**config.mk**
```make
export PLATFORM = asap7
export DESIGN_NAME = gate_controller
export DESIGN_NICKNAME = d
export VERILOG_FILES = /design/src/rtl/gate_controller.sv
export SDC_FILE = /design/constraint.sdc
export NUM_CORES = 1
export LEC_CHECK = 0
export BUFFER_PORTS_ARGS = -buffer_cell BUFx2_ASAP7_75t_R
export CAP_MARGIN = 20
export CORE_UTILIZATION = 45
export CORNER = BC
export DETAILED_ROUTE_END_ITERATION = 10
export PLACE_DENSITY_LB_ADDON = 0.1
export SLEW_MARGIN = 0
export SYNTH_ARGS = -nofsm -noshare
export SYNTH_HDL_FRONTEND = slang
export SYNTH_SLANG_ARGS = --single-unit
```
**constraint.sdc**
```tcl
# times in ps, capacitances in fF
create_clock -name clk -period 286 [get_ports clk]
set_input_delay 28.6 -clock clk [delete_from_list [all_inputs] [get_ports clk]]
set_output_delay 28.6 -clock clk [all_outputs]
set_load 0.5 [all_outputs]
```
**src/rtl/gate_controller.sv**
```systemverilog
// gate_controller: car park entry/exit barrier controller.
//
// Two independent gate FSMs (index 0 = entry, 1 = exit) with states
// IDLE -> OPEN -> PASS -> REARM -> IDLE. Each request sensor feeds a
// saturating debounce counter. A request is valid in the cycle that the
// counter reaches DEBOUNCE_CYCLES. The entry gate refuses a valid request
// while parking_full is high. All outputs are registered.
//
// Optional feature: define GATE_TIMEOUT_EN to close a barrier that stays in
// OPEN for OPEN_TIMEOUT cycles without a car under it. No pulse is issued.
//
// Parameters:
//   DEBOUNCE_CYCLES  consecutive high cycles for a valid request (1..15)
//   OPEN_TIMEOUT     open cycles allowed with no car (1..255, GATE_TIMEOUT_EN)
// Ports:
//   clk, rst                 clock, asynchronous active-high reset
//   entry_req, entry_pass    entry presence / under-barrier sensors
//   exit_req, exit_pass      exit presence / under-barrier sensors
//   parking_full             no free spot remains
//   entry_open, exit_open    barrier open commands
//   car_in, car_out          one-cycle pulses on completed passages
//   entry_denied             one-cycle pulse on a refused entry request
module gate_controller #(
    parameter int unsigned DEBOUNCE_CYCLES = 4,
    parameter int unsigned OPEN_TIMEOUT    = 16
) (
    input  logic clk,
    input  logic rst,
    input  logic entry_req,
    input  logic entry_pass,
    input  logic exit_req,
    input  logic exit_pass,
    input  logic parking_full,
    output logic entry_open,
    output logic exit_open,
    output logic car_in,
    output logic car_out,
    output logic entry_denied
);

    typedef enum logic [1:0] {
        StIdle  = 2'd0,
        StOpen  = 2'd1,
        StPass  = 2'd2,
        StRearm = 2'd3
    } gate_state_e;

    if (DEBOUNCE_CYCLES < 1 || DEBOUNCE_CYCLES > 15) begin : g_bad_debounce
        $error("DEBOUNCE_CYCLES must be in 1..15");
    end
    if (OPEN_TIMEOUT < 1 || OPEN_TIMEOUT > 255) begin : g_bad_timeout
        $error("OPEN_TIMEOUT must be in 1..255");
    end

    localparam logic [3:0] DbFull = 4'(DEBOUNCE_CYCLES);
    localparam logic [3:0] DbLast = 4'(DEBOUNCE_CYCLES - 1);

    logic [1:0]  w_req;
    logic [1:0]  w_pass;
    logic [1:0]  w_valid;
    logic [1:0]  w_done;
    logic [1:0]  w_open_d;
    gate_state_e w_state_d [2];
    logic [3:0]  w_db_d    [2];
    logic        w_denied_d;
    logic        w_car_in_d;
    logic        w_car_out_d;
    logic        w_in_pend_d;

    gate_state_e r_state [2];
    logic [3:0]  r_db    [2];
    logic [1:0]  r_open;
    logic        r_car_in;
    logic        r_car_out;
    logic        r_denied;
    logic        r_in_pend;

`ifdef GATE_TIMEOUT_EN
    localparam logic [7:0] TmoLast = 8'(OPEN_TIMEOUT - 1);
    logic [7:0] r_tmo   [2];
    logic [7:0] w_tmo_d [2];
`endif

    assign w_req  = {exit_req, entry_req};
    assign w_pass = {exit_pass, entry_pass};

    always_comb begin
        w_denied_d = 1'b0;
        for (int g = 0; g < 2; g++) begin
            // Saturating debounce: valid exactly once per continuous hold.
            w_db_d[g] = r_db[g];
            if (!w_req[g]) begin
                w_db_d[g] = '0;
            end else if (r_db[g] != DbFull) begin
                w_db_d[g] = r_db[g] + 4'd1;
            end
            w_valid[g] = w_req[g] && (r_db[g] == DbLast);

            w_state_d[g] = r_state[g];
            w_done[g]    = 1'b0;
`ifdef GATE_TIMEOUT_EN
            w_tmo_d[g]   = '0;
`endif
            unique case (r_state[g])
                StIdle: begin
                    if (w_valid[g]) begin
                        if (g == 0 && parking_full) begin
                            w_state_d[g] = StRearm;
                            w_denied_d   = 1'b1;
                        end else begin
                            w_state_d[g] = StOpen;
                        end
                    end
                end
                StOpen: begin
                    if (w_pass[g]) begin
                        w_state_d[g] = StPass;
`ifdef GATE_TIMEOUT_EN
                    end else if (r_tmo[g] == TmoLast) begin
                        w_state_d[g] = StRearm;
                    end else begin
                        w_tmo_d[g] = r_tmo[g] + 8'd1;
`endif
                    end
                end
                StPass: begin
                    if (!w_pass[g]) begin
                        w_state_d[g] = StRearm;
                        w_done[g]    = 1'b1;
                    end
                end
                StRearm: begin
                    // Counter at 0 means the sensor was low last cycle too.
                    if (!w_req[g] && r_db[g] == 4'd0) begin
                        w_state_d[g] = StIdle;
                    end
                end
                default: w_state_d[g] = StIdle;
            endcase
            w_open_d[g] = (w_state_d[g] == StOpen) || (w_state_d[g] == StPass);
        end

        // car_out wins a collision; car_in is held back one cycle.
        w_car_out_d = w_done[1];
        w_car_in_d  = !w_done[1] && (r_in_pend || w_done[0]);
        w_in_pend_d = w_done[1] && (r_in_pend || w_done[0]);
    end

    always_ff @(posedge clk or posedge rst) begin
        if (rst) begin
            for (int g = 0; g < 2; g++) begin
                r_state[g] <= StIdle;
                r_db[g]    <= '0;
`ifdef GATE_TIMEOUT_EN
                r_tmo[g]   <= '0;
`endif
            end
            r_open    <= '0;
            r_car_in  <= 1'b0;
            r_car_out <= 1'b0;
            r_denied  <= 1'b0;
            r_in_pend <= 1'b0;
        end else begin
            for (int g = 0; g < 2; g++) begin
                r_state[g] <= w_state_d[g];
                r_db[g]    <= w_db_d[g];
`ifdef GATE_TIMEOUT_EN
                r_tmo[g]   <= w_tmo_d[g];
`endif
            end
            r_open    <= w_open_d;
            r_car_in  <= w_car_in_d;
            r_car_out <= w_car_out_d;
            r_denied  <= w_denied_d;
            r_in_pend <= w_in_pend_d;
        end
    end

    assign entry_open   = r_open[0];
    assign exit_open    = r_open[1];
    assign car_in       = r_car_in;
    assign car_out      = r_car_out;
    assign entry_denied = r_denied;

endmodule

```
==> qor.txt, run 1 <==
DR WL M3 -> 90 um
post-synthesis sequential area ratio -> 52.82%
Worst Setup Start Kind -> flip-flop
critical path class -> flip-flop to flip-flop
Clock Tree Buf Depth -> 2
Pins Over Slew Limit -> 0
hold path start -> entry_req
Worst-path clk slew -> 23 ps
DR vias -> 787
top cells by area, synth -> DFFASRHQNx1 (53%), NAND2x1 (5.4%), XOR2x2 (5.0%), INVx1 (4.4%), AND2x2 (4.1%)
power per cell area -> 19020 mW/mm2
WP data required -> 307 ps
Clock Skew -> 2.357 ps
reg2reg path depth -> 4
# clock sinks -> 18
CTS tree -> built
die area -> 54.13 um2
DRT antenna net count -> 0
fin util -> 57.68%
Inserted Clock Buffers -> 3
HP Class -> primary input to flip-flop
post-route clock period utilization -> 55.42%
RSZ-0062 raised after global routing -> no
share of cells above drive strength 1 -> 29.20%
FP Rows -> 19
post-DP HPWL -> 131.8 um
Mapped Cells -> 84
1st-iter DRT viols -> 5
antenna diode count -> 0
synthesized flop and latch total -> 18
endpoints failing setup -> 0
Hold Buf Count CTS -> 0
slew margin rel. -> 66.50%
Fin Hold WS -> 7.022 ps
Hold Violations, Final -> 0
M2 Routed Length -> 63 um
Synth top area share -> 52.82%
r2r startpoint -> r_state[3]
# H-tree levels -> 1
number of remaining DRC errors -> 0
synth unique cells -> 25
# nets final -> 121
WL final -> 173 um
crit path max fanout -> 5
post-synthesis instance area -> 12.92 um2
grt total ovfl -> 0
GPL Wtd Cong -> 0.4592
Critical Path Start -> r_state[3]
Critical Path End Type -> flip-flop
core area -> 27.15 um2
min cycle time layout -> 158.5 ps
first-pass GRT wire length -> 302 um
IO Port Bufs -> 11
largest area contributor in the synthesized netlist -> DFFASRHQNx1
routed wire length on M4 -> 11 um
Chip Width -> 7.357 um
Skew-Pair Late Insertion Delay -> 33 ps
post-DR vias/cell -> 5.212
outcome -> finished, final reports clean
all-layer global routing usage -> 4.510%
fin cells -> 151
footprint of the multi-input gates -> 5.176 um2
# IOs -> 12
WL/cell -> 1.146 um
vias in the first global route -> 734
number of setup buffers added after CTS -> 0
First-pass DRT Iterations -> 2
dpl ws -> 131.1 ps
slew of the pin with the lowest slew margin -> 107.2 ps
setup TNS -> 0 ps
largest net degree at the start of global routing -> 19
f_max -> 6309 MHz
synth warn -> 1
# resized after CTS -> 0
VDD IR max -> 7742 uV
Root Driver -> BUFx2
synthesis-to-layout area growth -> 21.22%
Leak Pwr -> 6.443 nW
die height -> 7.357 um
FILL cells -> 157
max cap viols -> 0
Final WS setup -> 127.5 ps
register area -> 6.823 um2
hold depth -> 2
CP arrival -> 179 ps
Inst Count DP -> 147
Starting Density -> 47.58%
mean post-synth cell area -> 0.1538 um2
-- critical path, stage by stage, from the launching register on --
cell         delay (ps)
DFFASRHQNx1          56
NAND2x1              12
OR5x1                51
NOR2x2               10
OA21x2               16
-- Yosys cell counts (all sizes together) --
library cell / n
DFFASRHQN: 18
INV: 13
NAND2: 8
AND2: 6
AO21: 4
NOR2: 4
XOR2: 4
BUF: 3
OA211: 3
OAI21: 3
OR3: 3
AND3: 2
AND4: 2
AOI21: 2
OA21: 2
OAI22: 2
AND5: 1
MAJ: 1
OR4: 1
OR5: 1
TIEHI: 1
-- routing by layer --
layer	global-route usage (%)	share of wire (%)	vias to the layer above
M6	0	0	0
M1	-	-	313
M2	8.370	36	438
M7	0	0	-
M4	1.208	6.4	9
M3	9.798	52	27
M5	2.634	4.6	0
-- report_power, final --
group	total (mW)	internal (mW)	switching (mW)	leakage, nW
registers	0.140	0.110	0.0309	1.97
logic	0.0979	0.0569	0.0410	4.19
clock network	0.0595	0.0299	0.0296	0.283
-- metrics by stage --
step	total power, mW	area, um2
after floorplan	0.2274	13.66
after global placement	0.2408	15.27
after detailed placement	0.2415	15.27
after CTS	0.3002	15.66
after global routing	0.3091	15.66
final	0.2978	15.66
-- sequential cells by signal, indices dropped and copies added (netlist names) --
name          cells
car_in            1
car_out           1
entry_denied      1
r_db              8
r_in_pend         1
r_open            2
r_state           4
-- cell usage in the layout, fill, tap and decap left out --
cell type    instances
NAND2x1              8
AND5x1               1
AND2x2               6
OR5x1                1
INVx1               13
AO21x2               1
DFFASRHQNx1         18
OAI21x1              3
OA21x2               2
OR3x1                3
MAJx2                1
AOI21x1              2
NOR2x2               1
BUFx2               14
AND3x1               2
BUFx8                1
AND4x1               2
NOR2x1               3
XOR2x2               4
OAI22x1              2
TIEHIx1             18
AO21x1               3
OR4x1                1
OA211x2              3
-- cell type report --
| type | count | area share, % |
|---|---|---|
| clock buffers | 4 | 2.514 |
| repair buffers | 11 | 5.121 |
| multi-input cells | 49 | 33.05 |
| flip-flops and latches | 18 | 43.58 |
| well taps | 38 | 7.076 |
| inverters | 13 | 3.631 |
| tie cells | 18 | 5.028 |
-- path summary, 6_finish.rpt --
path	endpoint	slack [ps]
setup / recovery	r_open[0]	127
hold / removal	r_db[6]	7
setup reg to reg	r_open[0]	127
hold reg to reg	car_in	42
max in group asynchronous	entry_denied	251
min in group asynchronous	r_db[3]	17
-- kinds of logic (layout without fill, tap and decap cells) --
logic type	count (synthesis)	in the layout	share of synthesized area, %
AO/OA/AOI/OAI	16	16	13.88
flip-flops	18	18	52.82
other	1	18	0.3386
AND/OR/NAND/NOR	28	28	20.20
XOR/XNOR	4	4	4.966
buffers and inverters	16	28	6.772
adder cells (fa/ha/maj)	1	1	1.016
Power figures use the tool's default switching activity.
==> run 2, diff against run 1 <==
==> constraint.sdc (replaced) <==
# times in ps, capacitances in fF
create_clock -name clk -period 160 [get_ports clk]
set_input_delay 16 -clock clk [delete_from_list [all_inputs] [get_ports clk]]
set_output_delay 16 -clock clk [all_outputs]
set_load 0.5 [all_outputs]
==> run 2 against run 1 <==
Against the previous run:
- highest routed layer unchanged
- design area is 5.8% higher
- sequential share of layout area decreased by 2.4 points
- worst hold slack worse by 6.6 ps
- maximum frequency rose by 4.3%
- flip-flop and latch count is the same
- total power is 86% higher
- global-route usage increased by 0.44 points
- via count increased by 6.0%
- clock skew down 0.45 ps
==> qor.txt, run 2 (synthesis results as in run 1) <==
DR WL M3 -> 102 um
setup TNS -> 0 ps
crit path max fanout -> 4
power per cell area -> 33430 mW/mm2
Pins Over Slew Limit -> 0
M2 Routed Length -> 63 um
outcome -> finished, final reports clean
Largest register FFs -> 8
number of setup buffers added after CTS -> 0
WL final -> 189 um
# H-tree levels -> 1
share of cells above drive strength 1 -> 35.48%
Reg with most FFs -> r_db
Worst Setup Start Kind -> flip-flop
Chip Width -> 7.357 um
DR vias -> 834
post-DR vias/cell -> 5.148
critical path class -> flip-flop to flip-flop
max cap viols -> 0
# clock sinks -> 18
HP Class -> primary input to flip-flop
CTS tree -> built
all-layer global routing usage -> 4.948%
RSZ-0062 raised after global routing -> no
antenna diode count -> 0
post-route clock period utilization -> 94.97%
# nets final -> 132
FP Rows -> 19
Clock Tree Buf Depth -> 2
number of remaining DRC errors -> 0
routed wire length on M4 -> 14 um
dpl ws -> 10.07 ps
Clock Skew -> 1.906 ps
# IOs -> 12
largest net degree at the start of global routing -> 19
most frequent cells in the layout -> DFFASRHQNx1 (18), TIEHIx1 (18), BUFx2 (18)
post-DP HPWL -> 146.8 um
die height -> 7.357 um
Leak Pwr -> 7.354 nW
endpoints failing setup -> 0
DRT antenna net count -> 0
First-pass DRT Iterations -> 2
VDD IR max -> 14120 uV
core area -> 27.15 um2
Area after DPL -> 15.88 um2
f_max -> 6581 MHz
Starting Density -> 47.58%
WL/cell -> 1.167 um
slew margin rel. -> 66.42%
CP arrival -> 175 ps
Critical Path End Type -> flip-flop
Top Registers -> r_db (8), r_state (4), r_open (2)
post-route cell area -> 16.56 um2
1st-iter DRT viols -> 12
Hold Violations, Final -> 0
Inserted Clock Buffers -> 3
synthesis-to-layout area growth -> 28.22%
# resized after CTS -> 0
grt total ovfl -> 0
Final WS setup -> 8.050 ps
slew of the pin with the lowest slew margin -> 107.4 ps
GPL Wtd Cong -> 0.4605
Skew-Pair Late Insertion Delay -> 33 ps
vias in the first global route -> 837
die area -> 54.13 um2
Fin Hold WS -> 0.4573 ps
IO Port Bufs -> 11
WP data required -> 183 ps
min cycle time layout -> 151.9 ps
first-pass GRT wire length -> 333 um
Root Driver -> BUFx2
Worst-path clk slew -> 23 ps
==> run 2: power by group <==
part | internal (mW) | switching (mW) | total [mW] | leakage [nW]
combinational | 0.116 | 0.0886 | 0.204 | 5.10
clock | 0.0535 | 0.0533 | 0.107 | 0.283
sequential | 0.196 | 0.0467 | 0.242 | 1.97
total | 0.365 | 0.189 | 0.554 | 7.35
==> run 2: worst paths after layout <==
kind | depth (start not counted) | slack, ps | end | startpoint
worst max-delay path | 4 | 8 | r_open[0] | r_state[2]
worst min-delay path | 3 | 0.5 | r_state[3] | entry_pass
worst max register to register | 4 | 8 | r_open[0] | r_state[2]
worst min register to register | 1 | 42 | car_in | r_in_pend
max in group asynchronous | 2 | 137 | entry_denied | rst
min in group asynchronous | 2 | 4 | r_db[3] | rst
==> run 2: layout make-up <==
type / count / area (um2)
fillers: 158 / 10.59
flip-flops and latches: 18 / 6.823
inverters: 13 / 0.5686
clock buffers: 4 / 0.3937
tie cells: 18 / 0.7873
well taps: 38 / 1.108
multi-input cells: 49 / 5.176
repair buffers: 22 / 1.706
==> run 2: per-layer routing <==
metal | part of all wire, % | track usage [%] | vias to the layer above
M5 | 4.8 | 2.469 | 0
M2 | 33 | 9.273 | 463
M4 | 7.4 | 1.288 | 9
M6 | 0 | 0 | 0
M1 | - | - | 335
M3 | 54 | 11.02 | 27
M7 | 0 | 0 | -
==> run 2: per-stage QoR <==
step	instances	total power, mW	utilization [%]
2_1_floorplan	101	0.4065	-
5_1_grt	162	0.5739	61.01
3_5_place_dp	154	0.4498	58.49
4_1_cts	162	0.5557	61.01
3_3_place_gp	154	0.4451	58.49
6_report	162	0.5537	61.01
==> run 2: repair_timing <==
| action | 4_1_cts | 5_1_grt |
|---|---|---|
| setup endpoints to repair | 0 | 0 |
| hold buffers | 4 | 0 |
| endpoints found under the hold margin | 8 | 0 |
==> run 2: critical path, stage by stage, from the launching register on <==
cell,delay (ps)
DFFASRHQNx1,53
NAND2x1,11
OR5x1,51
NOR2x2,10
OA21x2,16
==> run 3, diff against run 2 <==
--- a/config.mk
+++ b/config.mk
@@ -7,11 +7,10 @@
 export LEC_CHECK = 0
 export BUFFER_PORTS_ARGS = -buffer_cell BUFx2_ASAP7_75t_R
 export CAP_MARGIN = 20
-export CORE_UTILIZATION = 45
+export CORE_UTILIZATION = 50
 export CORNER = BC
 export DETAILED_ROUTE_END_ITERATION = 10
 export PLACE_DENSITY_LB_ADDON = 0.1
-export SLEW_MARGIN = 0
 export SYNTH_ARGS = -nofsm -noshare
 export SYNTH_HDL_FRONTEND = slang
 export SYNTH_SLANG_ARGS = --single-unit
==> run 3 against run 2 <==
Against the previous run:
- via count is 0.84% lower
- wire length is 11% lower
- flip-flop and latch count stayed put
- non-clock buffer count stayed put
- setup slack better by 1.3 ps
- final cell count is 1.9% lower
- worst hold slack better by 1.8 ps
- critical endpoint unchanged
- largest cell class unchanged
==> qor.txt, run 3 (synthesis results as in run 1) <==
outcome -> finished, final reports clean
slew margin rel. -> 66.61%
Hold Violations, Final -> 0
f_max -> 6636 MHz
setup TNS -> 0 ps
Chip Width -> 7.082 um
M2 Routed Length -> 62 um
HP Class -> primary input to flip-flop
Worst-path clk slew -> 20 ps
WL/cell -> 1.057 um
largest net degree at the start of global routing -> 19
1st-iter DRT viols -> 14
FILL cells -> 127
FP Rows -> 18
r2r startpoint -> r_state[2]
endpoints failing setup -> 0
Critical Path Start -> r_state[2]
First-pass DRT Iterations -> 2
capturing point of the worst reg2reg path -> r_open[0]
grt total ovfl -> 0
antenna diode count -> 0
CP arrival -> 172 ps
slew of the pin with the lowest slew margin -> 106.9 ps
# resized after CTS -> 0
GPL Wtd Cong -> 0.4736
all-layer global routing usage -> 5.003%
synthesis-to-layout area growth -> 26.41%
IO Port Bufs -> 11
crit path max fanout -> 4
Area after DPL -> 15.82 um2
# H-tree levels -> 1
Inserted Clock Buffers -> 3
Critical Path End -> r_open[0]
Clock Tree Buf Depth -> 2
die area -> 50.15 um2
Leak Pwr -> 7.202 nW
Reg with most FFs -> r_db
post-route clock period utilization -> 94.18%
vias in the first global route -> 758
Root Driver -> BUFx2
reg2reg setup slack -> 9 ps
# nets final -> 132
Pins Over Slew Limit -> 0
Skew-Pair Late Insertion Delay -> 32 ps
Clock Skew -> 2.600 ps
post-DR vias/cell -> 5.201
most frequent cells in the layout -> DFFASRHQNx1 (18), TIEHIx1 (18), BUFx2 (18)
share of cells above drive strength 1 -> 34.96%
reg2reg path depth -> 4
Critical Path End Type -> flip-flop
die height -> 7.082 um
number of setup buffers added after CTS -> 0
WL final -> 168 um
first-pass GRT wire length -> 311 um
post-DP HPWL -> 132.1 um
routed wire length on M4 -> 13 um
# IOs -> 12
RSZ-0062 raised after global routing -> no
number of remaining DRC errors -> 0
Starting Density -> 52.93%
VDD IR max -> 11110 uV
# clock sinks -> 18
DRT antenna net count -> 0
max cap viols -> 0
Worst Setup Start Kind -> flip-flop
DR vias -> 827
min cycle time layout -> 150.7 ps
DR WL M3 -> 82 um
Largest register FFs -> 8
CTS tree -> built
WP data required -> 181 ps
power per cell area -> 31710 mW/mm2
core area -> 24.41 um2
critical path class -> flip-flop to flip-flop
post-route cell area -> 16.33 um2
Top Registers -> r_db (8), r_state (4), r_open (2)
-- run 3: changes by cell type in the layout (fill, tap and decap cells not counted) --
cell   previous run  this run
BUFx8             1         0
-- run 3: worst max-delay path, cell delays in order (launching register included) --
cell,delay (ps)
DFFASRHQNx1,52
NAND2x1,10
OR5x1,51
NOR2x2,10
OA21x2,16
-- run 3: area by class of cell --
cell class / instances / area [um2] / area share, %
clock buffer: 3 / 0.2187 / 1.339
inverter: 13 / 0.5686 / 3.482
multi-input combinational: 49 / 5.176 / 31.70
sequential: 18 / 6.823 / 41.79
tap: 36 / 1.050 / 6.429
tie: 18 / 0.7873 / 4.821
timing repair buffer: 22 / 1.706 / 10.45
-- run 3: where the power goes --
group          leakage (nW)  switching (mW)  internal, mW
combinational          5.10          0.0863         0.116
clock                 0.130          0.0484        0.0257
sequential             1.97          0.0457         0.196
-- run 3: timing repair --
action	in CTS	in global routing
hold buffers	4	0
hold endpoints to repair	8	0
setup endpoints to repair	0	0
-- run 3: worst min path at each step --
| stage | start | cells past startpoint | endpoint | slack, ps |
|---|---|---|---|---|
| detailed placement | entry_req | 2 | r_db[6] | 32 |
| CTS | entry_pass | 3 | r_state[3] | 1 |
| global route | entry_pass | 3 | r_state[3] | 0.01 |
| floorplan | exit_req | 1 | r_db[2] | 15 |
| global placement | entry_req | 2 | r_db[6] | 32 |
| finish | entry_pass | 3 | r_state[3] | 2 |
-- run 3: per-stage QoR --
stage	hold slack [ps]	utilization (%)	setup slack [ps]	total power, mW	instances
2_1_floorplan	14.79	-	13.41	0.4065	101
3_3_place_gp	31.86	64.81	14.06	0.4442	152
3_5_place_dp	32.16	64.81	11.13	0.4470	152
4_1_cts	1.024	66.91	9.782	0.5216	159
5_1_grt	0.01293	66.91	7.126	0.5409	159
6_report	2.222	66.91	9.310	0.5178	159
-- run 3: per-layer routing --
| metal | GRT usage [%] | part of all wire [%] | up-vias |
|---|---|---|---|
| M7 | 0 | 0 | - |
| M6 | 0 | 0 | 0 |
| M5 | 3.669 | 6.0 | 0 |
| M4 | 1.419 | 7.7 | 8 |
| M3 | 9.563 | 49 | 37 |
| M2 | 10.15 | 37 | 448 |
| M1 | - | - | 334 |
